--- src/rtl/alu_op_sequencer.sv ---
// Hardwired T0..T6 control sequencer for one register-register ALU instruction on the Bus datapath.
// Strobes are decoded from the registered state and the latched IR; mul/div add a HI/LO write-back step.
module alu_op_sequencer #(
    parameter int               NREG       = 16,
    parameter int               OPC_W      = 5,
    parameter int               RF_W       = 4,
    parameter logic [OPC_W-1:0] MAX_ALU_OP = 5'd15,
    parameter logic [OPC_W-1:0] MUL_OP     = 5'd15,
    parameter logic [OPC_W-1:0] DIV_OP     = 5'd16
) (
    input  logic              clock,
    input  logic              clear,
    input  logic              start,
    input  logic [31:0]       ir_bus,
    input  logic              mem_rdy,
    input  logic              alu_done,
    output logic [NREG-1:0]   reg_out,
    output logic [NREG-1:0]   reg_in,
    output logic              PCout,
    output logic              PCin,
    output logic              IncPC,
    output logic              MARin,
    output logic              read,
    output logic              MDRin,
    output logic              MDRout,
    output logic              IRin,
    output logic              Yin,
    output logic              Zlowin,
    output logic              Zhighin,
    output logic              Zlowout,
    output logic              Zhighout,
    output logic              HIin,
    output logic              LOin,
    output logic [OPC_W-1:0]  alu_op,
    output logic              busy,
    output logic              done,
    output logic              err
);

    localparam int IR_USED = OPC_W + 3 * RF_W;

    localparam logic [2:0] S_IDLE = 3'd0;
    localparam logic [2:0] S_T0   = 3'd1;
    localparam logic [2:0] S_T1   = 3'd2;
    localparam logic [2:0] S_T2   = 3'd3;
    localparam logic [2:0] S_T3   = 3'd4;
    localparam logic [2:0] S_T4   = 3'd5;
    localparam logic [2:0] S_T5   = 3'd6;
    localparam logic [2:0] S_T6   = 3'd7;

    function automatic logic reg_ok(input logic [RF_W-1:0] r);
        return int'(r) < NREG;
    endfunction

    function automatic logic is_muldiv(input logic [OPC_W-1:0] op);
        return (op == MUL_OP) || (op == DIV_OP);
    endfunction

    function automatic logic [NREG-1:0] onehot(input logic [RF_W-1:0] r);
        logic [NREG-1:0] v;
        for (int i = 0; i < NREG; i++) begin
            v[i] = (int'(r) == i);
        end
        return v;
    endfunction

    logic [2:0]         state;
    logic [2:0]         state_nxt;
    logic [IR_USED-1:0] ir_q;
    logic               t1_first;

    logic [OPC_W-1:0] op_q, op_b;
    logic [RF_W-1:0]  ra_q, rb_q, rc_q, ra_b, rb_b, rc_b;
    logic             legal_b;
    logic             unused_ir_bits;

    assign op_q = ir_q[IR_USED-1 -: OPC_W];
    assign ra_q = ir_q[3*RF_W-1 -: RF_W];
    assign rb_q = ir_q[2*RF_W-1 -: RF_W];
    assign rc_q = ir_q[RF_W-1:0];

    // Legality is judged on the bus value being latched, since the IR only updates at the end of T2.
    assign op_b = ir_bus[31 -: OPC_W];
    assign ra_b = ir_bus[31-OPC_W -: RF_W];
    assign rb_b = ir_bus[31-OPC_W-RF_W -: RF_W];
    assign rc_b = ir_bus[31-OPC_W-2*RF_W -: RF_W];
    assign unused_ir_bits = ^ir_bus[31-IR_USED:0];

    assign legal_b = ((op_b <= MAX_ALU_OP) || is_muldiv(op_b))
                   && reg_ok(rb_b) && reg_ok(rc_b)
                   && (is_muldiv(op_b) || reg_ok(ra_b));

    always_ff @(posedge clock) begin
        if (clear) begin
            state    <= S_IDLE;
            ir_q     <= '0;
            t1_first <= 1'b0;
            done     <= 1'b0;
            err      <= 1'b0;
        end else begin
            state    <= state_nxt;
            t1_first <= (state == S_T0);
            done     <= ((state == S_T5) && !is_muldiv(op_q)) || (state == S_T6);
            err      <= (state == S_T2) && !legal_b;
            if (state == S_T2) begin
                ir_q <= ir_bus[31 -: IR_USED];
            end
        end
    end

    always_comb begin
        state_nxt = state;
        case (state)
            S_IDLE: if (start) state_nxt = S_T0;
            S_T0:   state_nxt = S_T1;
            S_T1:   if (mem_rdy) state_nxt = S_T2;
            S_T2:   state_nxt = legal_b ? S_T3 : S_IDLE;
            S_T3:   state_nxt = S_T4;
            S_T4:   if (alu_done) state_nxt = S_T5;
            S_T5:   state_nxt = is_muldiv(op_q) ? S_T6 : S_IDLE;
            S_T6:   state_nxt = S_IDLE;
            default: state_nxt = S_IDLE;
        endcase
    end

    always_comb begin
        reg_out  = '0;
        reg_in   = '0;
        PCout    = 1'b0;
        PCin     = 1'b0;
        IncPC    = 1'b0;
        MARin    = 1'b0;
        read     = 1'b0;
        MDRin    = 1'b0;
        MDRout   = 1'b0;
        IRin     = 1'b0;
        Yin      = 1'b0;
        Zlowin   = 1'b0;
        Zhighin  = 1'b0;
        Zlowout  = 1'b0;
        Zhighout = 1'b0;
        HIin     = 1'b0;
        LOin     = 1'b0;
        alu_op   = '0;
        busy     = (state != S_IDLE);
        case (state)
            S_T0: begin
                PCout  = 1'b1;
                MARin  = 1'b1;
                IncPC  = 1'b1;
                Zlowin = 1'b1;
            end
            S_T1: begin
                Zlowout = 1'b1;
                PCin    = t1_first;
                read    = 1'b1;
                MDRin   = 1'b1;
            end
            S_T2: begin
                MDRout = 1'b1;
                IRin   = 1'b1;
            end
            S_T3: begin
                reg_out = onehot(rb_q);
                Yin     = 1'b1;
            end
            // Z capture is gated by alu_done so the result is latched exactly once, in the completing cycle.
            S_T4: begin
                reg_out = onehot(rc_q);
                alu_op  = op_q;
                Zlowin  = alu_done;
                Zhighin = alu_done && is_muldiv(op_q);
            end
            S_T5: begin
                Zlowout = 1'b1;
                if (is_muldiv(op_q)) LOin = 1'b1;
                else                 reg_in = onehot(ra_q);
            end
            S_T6: begin
                Zhighout = 1'b1;
                HIin     = 1'b1;
            end
            default: ;
        endcase
    end

endmodule
--- config.mk ---
export PLATFORM = ihp-sg13g2
export DESIGN_NAME = alu_op_sequencer
export DESIGN_NICKNAME = d
export VERILOG_FILES = /design/src/rtl/alu_op_sequencer.sv
export SDC_FILE = /design/constraint.sdc
export NUM_CORES = 1
export LEC_CHECK = 0
export ABC_AREA = 1
export BUFFER_PORTS_ARGS = -buffer_cell sg13g2_buf_2
export CORE_MARGIN = 24
export CORE_UTILIZATION = 42
export DETAILED_ROUTE_END_ITERATION = 6
export GPL_ROUTABILITY_DRIVEN = 1
export PLACE_DENSITY = 0.77
export SYNTH_ARGS = -nofsm -noshare
export SYNTH_HDL_FRONTEND = slang
export SYNTH_SLANG_ARGS = --single-unit
--- constraint.sdc ---
create_clock -name clock -period 1.1 [get_ports clock]
set_input_delay 0.22 -clock clock [delete_from_list [all_inputs] [get_ports clock]]
set_output_delay 0.22 -clock clock [all_outputs]
set_load 0.02 [all_outputs]
==> results.sh, run 1 <==
export IMPL_status="finished, violations left"
export IMPL_violations="negative setup slack"
export IMPL_vias=1818
export IMPL_drt_pass1_iterations=4
export IMPL_r2r_setup_slack_ns=-0.04
export IMPL_post_drt_wl_per_cell_um=22.6
export IMPL_reg2regPathDepth=9
export IMPL_max_slew_margin=0.908
export IMPL_die_height_um=129
export IMPL_initial_utilization=0.450
export IMPL_yosysWarnings=1
export IMPL_path_clk_slew_ns=0.05
export IMPL_clk_latency_ns=0.19
export IMPL_n_antenna_cell=0
export IMPL_min_period_ns=1.50
export IMPL_num_fill_cells=306
export IMPL_synth_cell_types=21
export IMPL_tritoncts="done"
export IMPL_clockRootBuffer="buf_4"
export IMPL_cap_violations=0
export IMPL_postLayoutCoreUtil=0.724
export IMPL_drive_gt1_frac=0.432
export IMPL_p_leak_nw=136
export IMPL_core_region_area_um2=6060
export IMPL_max_stage_delay_ns=0.23
export IMPL_via_per_inst=5.06
export IMPL_synthCells=220
export IMPL_io_pins=92
export IMPL_nNetsFinal=397
export IMPL_final_cell_area_um2=4390
export IMPL_ir_worst_vdd_uv=6760
export IMPL_drt_iter0_drc=98
export IMPL_gp_congestion=0.553
export IMPL_r2r_start="state[2]"
export IMPL_arrival_ns=1.28
export IMPL_area_growth_pct=60.9
export IMPL_cp_depth=10
export IMPL_cts_buffers=5
export IMPL_finalWorstSetupSlack_ns=-0.400
export IMPL_max_freq_mhz=666
export IMPL_gr_usage_all_layers=0.0645
export IMPL_well_tap_count=0
export IMPL_slowest_stage="dfrbpq_2"
export IMPL_critPathKind="register to primary output"
export IMPL_antenna_found_initial=0
export IMPL_min_from="clear"
export IMPL_hold_buffers=0
export IMPL_hp_class="input port to register"
export IMPL_ys_ff_latch=23
export IMPL_setup_worst_path_end_class="primary output"
export IMPL_power_per_cell_area_nw_per_um2=619
export IMPL_required_ns=0.88
export IMPL_critPathTopFamily="buffers and inverters"
export IMPL_setup_viol=67
export IMPL_synth_area_per_cell_um2=12.4
export IMPL_multi_input_area_um2=1480
export IMPL_path_buf_inv=5
export IMPL_finalHoldViolCount=0
export IMPL_grt_pass1_wl_um=11600
export IMPL_worstMarginPinSlew_ns=0.231
export IMPL_worstPathCellList="inv_8 > nor2_2 > nand2_2 > buf_4 > o21ai_1 > buf_2 > nand2_2 > buf_1 > nor2_2 > buf_8"
export IMPL_dpl_cell_area_um2=3810
export IMPL_hold_depth=2
export IMPL_ant_nets=0
export IMPL_grt_pass1_vias=1789
export IMPL_grt_max_degree=9
export IMPL_clock_skew_ns=0.00239
export IMPL_clockBufferDepth=2
export IMPL_area_sequential_um2=1130
export IMPL_row_count=20
export IMPL_rr_endpoint="ir_q[5]"
export IMPL_netlist_area_um2=2730
export IMPL_die_w_um=129
export IMPL_cp_max_fo=5
export IMPL_hold_path_end="state[2]"
export IMPL_critPathLaunchType="register"
export IMPL_seq_area_frac_synth=0.413
export IMPL_cts_sinks=23
export IMPL_postRouteWirelength_um=8110
export IMPL_slew_viol_final=0
export IMPL_die_area_um2=16500
export IMPL_place_ws_ns=-0.224
export IMPL_h_tree_depth=2
export IMPL_dpl_hpwl_um=6160
export IMPL_drv_fanout=0
export IMPL_post_route_period_util=1.36
export IMPL_io_buffers=76
export IMPL_drt_drc_violations_left=0
export IMPL_rsz0062_at_grt="true"
export IMPL_grt_overflow=0
[layout make-up]
| class | count | share of cell area |
|---|---|---|
| multi-input cells | 150 | 0.337 |
| repair buffers | 126 | 0.305 |
| flip-flops and latches | 23 | 0.258 |
| inverters | 31 | 0.0443 |
| tie cells | 23 | 0.0381 |
| clock buffers | 5 | 0.0165 |
| clock inverters | 1 | 0.00124 |
[flip-flops by register name, indices dropped and copies added (netlist names)]
| signal | flops |
|---|---|
| ir_q | 17 |
| state | 3 |
| done | 1 |
| err | 1 |
| t1_first | 1 |
[cells in the mapped netlist, drive strengths merged]
cell type  number  area [um^2]
nor2           37          272
inv            31          181
nand2          30          232
dfrbpq         23         1130
nor3           23          216
o21ai          23          209
a21oi          22          200
buf            15          140
nand3          10         90.7
nor2b           2         18.1
a21o            1         12.7
and2            1         9.07
nor4            1         10.9
tiehi           1         7.26
[through the flow]
step	TNS [ns]	std cells	hold slack (ns)	power (W)
after floorplan	-2.88	242	0.273	0.00188
after global placement	-3.16	340	0.298	0.00214
after detailed placement	-4.09	340	0.296	0.00216
after CTS	-9.78	354	0.169	0.00264
after global routing	-17.01	359	0.166	0.00286
final	-11.60	359	0.176	0.00272
[worst register-to-register path, stage delays in order (launching register included)]
cell and delay (ns):
dfrbpq_2 0.22, buf_1 0.10, buf_1 0.09, buf_1 0.08
nor3_2 0.13, buf_2 0.12, inv_4 0.05, buf_1 0.10
o21ai_1 0.10, a21oi_1 0.05
[cells in the final DEF (no fill, tap or decap), drive strengths merged]
cell type,count
and2,1
nand2,30
a21o,1
buf,131
a21oi,22
o21ai,23
nor2b,2
nand3,10
tiehi,23
nor3,23
inv,32
nor4,1
nor2,37
dfrbpq,23
[kinds of logic (layout without fill, tap and decap cells)]
kind of cell	after synthesis	after routing	share of synthesized area
and+or+nand+nor	104	104	0.312
DFF	23	23	0.413
other	1	23	0.00266
AOI/OAI and AO/OA	46	46	0.154
buffers and inverters	46	163	0.118
[worst max-delay path by stage]
| stage | slack [ns] | to | start |
|---|---|---|---|
| floorplan | -0.12 | reg_out[1] | state[2] |
| global placement | -0.16 | reg_out[5] | state[2] |
| detailed placement | -0.22 | reg_out[13] | state[2] |
| CTS | -0.34 | reg_out[14] | state[2] |
| global route | -0.48 | reg_out[6] | state[2] |
| finish | -0.40 | reg_out[6] | state[2] |
[timing repair]
item,CTS,global route
pin swaps,9,8
endpoints found under the setup margin,51,71
setup buffers,10,6
gates resized for setup,40,22
[layer usage]
| layer | wire length, um | GRT usage | up-vias |
|---|---|---|---|
| Metal1 | - | - | 974 |
| Metal2 | 4730 | 0.168 | 797 |
| Metal3 | 3080 | 0.0958 | 47 |
| Metal4 | 301 | 0.00287 | 0 |
| Metal5 | 0 | 0 | - |
[report_power, final]
group          switching, W  total [W]  internal [W]
combinational      0.000571   0.000966      0.000394
clock              0.000183   0.000354      0.000170
sequential        0.0000660    0.00140       0.00133
Power figures use the tool's default switching activity.
==> inputs of run 2 (changes only) <==
--- a/config.mk
+++ b/config.mk
@@ -5,7 +5,7 @@
 export SDC_FILE = /design/constraint.sdc
 export NUM_CORES = 1
 export LEC_CHECK = 0
-export ABC_AREA = 1
+export ABC_AREA = 0
 export BUFFER_PORTS_ARGS = -buffer_cell sg13g2_buf_2
 export CORE_MARGIN = 24
 export CORE_UTILIZATION = 42
==> run 2 against run 1 <==
Compared with the run above: the flow still finishes with violations (negative setup slack); critical path type unchanged; fmax decreased by 0.68%; non-clock buffer count increased by 25; critical endpoint is now reg_in[5]; largest cell class is now buffers; cell area increased by 18%.
==> results.sh, run 2 <==
export IMPL_gr_usage_metal4=0.00399
export IMPL_rsz0062_at_grt="true"
export IMPL_via_per_inst=5.99
export IMPL_post_route_period_util=1.37
export IMPL_use_metal2=0.191
export IMPL_synth_compound_area_share=0.115
export IMPL_num_fill_cells=204
export IMPL_n_antenna_cell=0
export IMPL_vias=2263
export IMPL_die_w_um=129
export IMPL_hp_class="input port to register"
export IMPL_cap_violations=0
export IMPL_required_ns=0.88
export IMPL_grt_max_degree=9
export IMPL_io_pins=92
export IMPL_use_metal3=0.105
export IMPL_critPathKind="register to primary output"
export IMPL_instances_no_fill=378
export IMPL_drive_gt1_frac=0.503
export IMPL_clock_skew_ns=0.0114
export IMPL_dp_cells=337
export IMPL_cp_max_fo=5
export IMPL_initial_utilization=0.451
export IMPL_ant_nets=0
export IMPL_netlist_area_um2=2770
export IMPL_layout_common_cells="buf_2 (67), buf_1 (41), buf_8 (40)"
export IMPL_synth_cell_types=30
export IMPL_synth_comb_area_leader="simple AND/OR/NAND/NOR gates"
export IMPL_max_freq_mhz=662
export IMPL_gp_congestion=0.517
export IMPL_min_period_ns=1.51
export IMPL_synth_top_cell_by_area="dfrbpq_1"
export IMPL_row_count=20
export IMPL_synthMuxAreaShare=0.0138
export IMPL_synth_area_leaders="dfrbpq_1 (41%), nand2_1 (10%), nor2_1 (8.9%)"
export IMPL_drt_pass1_iterations=4
export IMPL_core_region_area_um2=6130
export IMPL_slew_viol_final=0
export IMPL_path_clk_slew_ns=0.06
export IMPL_drv_fanout=0
export IMPL_area_growth_pct=86.5
export IMPL_synth_most_common_cell="nand2_1"
export IMPL_grt_pass1_wl_um=13100
export IMPL_status="finished, violations left"
export IMPL_layout_commonest_cell="buf_2"
export IMPL_finalHoldViolCount=0
export IMPL_largest_registers="ir_q: 17 flops, state: 3 flops"
export IMPL_well_tap_count=0
export IMPL_drt_drc_violations_left=0
export IMPL_synthCells=211
export IMPL_cts_buffers=5
export IMPL_antenna_found_initial=0
export IMPL_setup_worst_path_end_class="primary output"
export IMPL_synthFlopType="dfrbpq_1"
export IMPL_post_drt_wl_per_cell_um=30.8
export IMPL_tritoncts="done"
export IMPL_tns_ns=-12.93
export IMPL_finalHoldWorstSlack_ns=0.189
export IMPL_die_height_um=129
export IMPL_largest_reg_flops=17
export IMPL_synthTopCellsByCount="nand2_1 (38), nor2_1 (34), a21oi_1 (24)"
export IMPL_final_cell_area_um2=5160
export IMPL_power_per_cell_area_nw_per_um2=626
export IMPL_top_usage_layer="Metal2"
export IMPL_finalWorstSetupSlack_ns=-0.411
export IMPL_grt_overflow=0
export IMPL_postLayoutCoreUtil=0.841
export IMPL_die_area_um2=16700
export IMPL_h_tree_depth=2
export IMPL_dpl_hpwl_um=6350
export IMPL_max_slew_margin=0.890
export IMPL_arrival_ns=1.29
export IMPL_clockRootBuffer="buf_4"
export IMPL_synth_xor_area_frac=0
export IMPL_ys_ff_latch=23
export IMPL_drt_iter0_drc=202
export IMPL_io_buffers=76
export IMPL_yosys_area_share_simple=0.390
export IMPL_cts_sinks=23
export IMPL_regMostFlops="ir_q"
export IMPL_clk_latency_ns=0.21
export IMPL_nNetsFinal=414
export IMPL_p_leak_nw=123
export IMPL_seq_area_frac_synth=0.407
export IMPL_violations="negative setup slack"
export IMPL_synth_top_cell_area_share=0.407
export IMPL_worstMarginPinSlew_ns=0.275
export IMPL_grt_pass1_vias=1979
export IMPL_dpl_cell_area_um2=3840
export IMPL_ir_worst_vdd_uv=4840
export IMPL_gr_usage_all_layers=0.0722
export IMPL_critPathLaunchType="register"
export IMPL_setup_viol=63
export IMPL_synth_area_per_cell_um2=13.1
export IMPL_yosysWarnings=1
export IMPL_postRouteWirelength_um=11600
export IMPL_clockBufferDepth=2
[run 2: path summary, 6_finish.rpt]
| kind | startpoint | endpoint | slack, ns | cells past startpoint |
|---|---|---|---|---|
| worst max-delay path | ir_q[15] | reg_in[5] | -0.41 | 8 |
| worst min-delay path | ir_bus[26] | ir_q[11] | 0.19 | 3 |
| worst max register to register | state[0] | state[1] | -0.15 | 10 |
| worst min register to register | ir_q[6] | ir_q[6] | 0.36 | 2 |
[run 2: power breakdown]
group | switching, W | internal [W]
Clock | 0.000218 | 0.000191
Sequential | 0.0000789 | 0.00125
Combinational | 0.000673 | 0.000814
Total | 0.000970 | 0.00226
[run 2: kinds of logic (layout without fill, tap and decap cells)]
kind of cell,after synthesis,count (layout)
and+or+nand+nor,124,124
AOI/OAI and AO/OA,33,33
buffers and inverters,28,173
DFF,23,23
muxes,2,2
other,1,23
[run 2: timing repair]
item	4_1_cts	5_1_grt
endpoints found under the setup margin	49	63
gates resized for setup	62	74
pin swaps	24	29
hold buffers	0	0
setup buffers	18	22
[run 2: routing by layer]
metal,vias to the layer above,wire length (um)
Metal1,1029,-
Metal2,1107,6180
Metal3,127,4380
Metal4,0,1070
Metal5,-,0
[run 2: area by class of cell]
cell class | instances | area, um^2 | share of cell area
Clock buffer | 7 | 87.1 | 0.0169
Inverter | 14 | 79.8 | 0.0155
Tie cell | 23 | 167 | 0.0324
Sequential cell | 23 | 1140 | 0.221
Timing Repair Buffer | 151 | 1970 | 0.382
Clock inverter | 1 | 5.44 | 0.00106
Multi-Input combinational cell | 159 | 1710 | 0.332
[run 2: worst max-delay path: stages, from the launching register on]
cell and delay (ns):
dfrbpq_2 0.20, and4_1 0.10, a221oi_1 0.15, buf_2 0.14
buf_1 0.08, nand4_1 0.09, buf_2 0.13, nor2_2 0.09
buf_8 0.10
[run 2: per-stage QoR]
stage	power (W)	worst slack, ns
floorplan	0.00176	-0.159
global placement	0.00204	-0.104
detailed placement	0.00205	-0.0973
CTS	0.00275	-0.286
global route	0.00335	-0.497
finish	0.00323	-0.411
==> inputs of run 3 (changes only) <==
--- a/config.mk
+++ b/config.mk
@@ -8,10 +8,11 @@
 export ABC_AREA = 0
 export BUFFER_PORTS_ARGS = -buffer_cell sg13g2_buf_2
 export CORE_MARGIN = 24
-export CORE_UTILIZATION = 42
+export CORE_UTILIZATION = 43
+export CTS_BUF_LIST = sg13g2_buf_2
 export DETAILED_ROUTE_END_ITERATION = 6
 export GPL_ROUTABILITY_DRIVEN = 1
-export PLACE_DENSITY = 0.77
+export PLACE_DENSITY = 0.79
 export SYNTH_ARGS = -nofsm -noshare
 export SYNTH_HDL_FRONTEND = slang
 export SYNTH_SLANG_ARGS = --single-unit
==> run 3 against run 2 <==
Compared with the run above: via count grew 0.31%; critical path depth is the same; register-to-register slack is essentially flat; the run still ends with negative setup slack unresolved; combinational power shrank 3%; die area shrank 1.5%; setup slack gained 0.0063 ns; cell area grew 4.2%; final cell count shrank 1.1%; fmax grew 0.42%; worst hold slack lost 0.015 ns; critical path type unchanged; first-iteration DRC count shrank 16%.
==> results.sh, run 3 (same netlist as run 2, synthesis figures left out) <==
export IMPL_status="finished, violations left"
export IMPL_violations="negative setup slack"
export IMPL_gp_congestion=0.503
export IMPL_via_per_inst=6.07
export IMPL_critPathKind="register to primary output"
export IMPL_vias=2270
export IMPL_drive_gt1_frac=0.594
export IMPL_hp_class="input port to register"
export IMPL_num_fill_cells=166
export IMPL_clockBufferDepth=2
export IMPL_required_ns=0.88
export IMPL_ir_worst_vdd_uv=12500
export IMPL_io_buffers=76
export IMPL_p_leak_nw=115
export IMPL_die_height_um=128
export IMPL_finalHoldViolCount=0
export IMPL_die_w_um=128
export IMPL_row_count=20
export IMPL_die_area_um2=16400
export IMPL_critPathTopFamily="buffers and inverters"
export IMPL_crit_top_cell="buf_2"
export IMPL_cap_violations=0
export IMPL_drt_pass1_iterations=4
export IMPL_regMostFlops="ir_q"
export IMPL_rsz0062_at_grt="true"
export IMPL_grt_pass1_wl_um=13800
export IMPL_largest_reg_flops=17
export IMPL_final_cell_area_um2=5370
export IMPL_grt_max_degree=9
export IMPL_arrival_ns=1.28
export IMPL_antenna_found_initial=0
export IMPL_grt_pass1_vias=2039
export IMPL_area_growth_pct=94.3
export IMPL_drt_drc_violations_left=0
export IMPL_max_freq_mhz=665
export IMPL_layout_commonest_cell="buf_2"
export IMPL_worstPathCellList="buf_2 > nor2b_2 > a221oi_1 > buf_2 > nand4_1 > buf_4 > nor2_1 > buf_2"
export IMPL_core_region_area_um2=6060
export IMPL_dpl_hpwl_um=6290
export IMPL_max_slew_margin=0.894
export IMPL_critPathLaunchType="register"
export IMPL_max_stage_delay_ns=0.23
export IMPL_path_clk_slew_ns=0.07
export IMPL_dpl_cell_area_um2=3870
export IMPL_h_tree_depth=2
export IMPL_clk_latency_ns=0.22
export IMPL_well_tap_count=0
export IMPL_nNetsFinal=410
export IMPL_cts_sinks=23
export IMPL_layout_common_cells="buf_2 (69), buf_8 (44), buf_1 (32)"
export IMPL_slew_viol_final=0
export IMPL_io_pins=92
export IMPL_clockRootBuffer="buf_2"
export IMPL_drv_fanout=0
export IMPL_tritoncts="done"
export IMPL_hold_buffers=0
export IMPL_grt_overflow=0
export IMPL_ant_nets=0
export IMPL_setup_viol=68
export IMPL_slowest_stage="dfrbpq_2"
export IMPL_min_period_ns=1.50
export IMPL_clock_skew_ns=0.0143
export IMPL_initial_utilization=0.456
export IMPL_finalWorstSetupSlack_ns=-0.404
export IMPL_drt_iter0_drc=170
export IMPL_power_per_cell_area_nw_per_um2=581
export IMPL_setup_worst_path_end_class="primary output"
export IMPL_post_drt_wl_per_cell_um=30.6
export IMPL_postRouteWirelength_um=11500
export IMPL_path_buf_inv=4
export IMPL_place_ws_ns=-0.105
export IMPL_gr_usage_all_layers=0.0762
export IMPL_n_antenna_cell=0
export IMPL_post_route_period_util=1.37
export IMPL_cp_max_fo=5
export IMPL_largest_registers="ir_q: 17 flops, state: 3 flops"
export IMPL_cts_buffers=5
export IMPL_worstMarginPinSlew_ns=0.266
[run 3: metal layers]
| layer | GRT usage | share of wire | wire length (um) | up-vias |
|---|---|---|---|---|
| Metal4 | 0.0107 | 0.11 | 1250 | 2 |
| Metal1 | - | - | - | 1025 |
| Metal2 | 0.213 | 0.55 | 6250 | 1087 |
| Metal3 | 0.0971 | 0.35 | 3960 | 156 |
| Metal5 | 0 | 0.00026 | 3 | - |
[run 3: cell type report]
cell class | instances | area (um^2) | area share
clock buffer | 7 | 63.5 | 0.0118
clock inverter | 1 | 5.44 | 0.00101
inverter | 14 | 85.3 | 0.0159
multi-input combinational | 159 | 1830 | 0.340
sequential | 23 | 1140 | 0.212
tie | 23 | 167 | 0.0311
timing repair buffer | 147 | 2090 | 0.388
[run 3: what timing repair did]
| action | in CTS | in global routing |
|---|---|---|
| pin swaps | 32 | 43 |
| endpoints found under the hold margin | 0 | 0 |
| setup buffers | 25 | 16 |
| gates resized for setup | 91 | 81 |
| setup endpoints to repair | 49 | 72 |
[run 3: worst paths after layout]
path                    end  slack [ns]       start  cells past startpoint
setup / recovery  reg_in[7]       -0.40    ir_q[15]                      8
hold / removal      ir_q[3]        0.17  ir_bus[18]                      3
setup reg to reg    ir_q[7]       -0.16    state[0]                      9
hold reg to reg    ir_q[11]        0.37    ir_q[11]                      2
[run 3: metrics by stage]
step	util	total power (W)	hold WS (ns)	std cells	setup TNS, ns
2_1_floorplan	-	0.00176	0.298	233	-2.33
3_3_place_gp	0.638	0.00206	0.316	334	-1.17
3_5_place_dp	0.638	0.00207	0.320	334	-1.37
4_1_cts	0.793	0.00279	0.160	366	-10.21
5_1_grt	0.887	0.00323	0.155	374	-19.72
6_report	0.887	0.00312	0.173	374	-14.39
[run 3: power by group]
group	switching, W	total [W]	internal [W]
Sequential	0.0000894	0.00133	0.00124
Combinational	0.000651	0.00145	0.000796
Clock	0.000211	0.000340	0.000129
[run 3: tightest hold or removal path: stages]
cell and delay (ns):
buf_2 0.06, nand2_2 0.03, a21oi_2 0.04
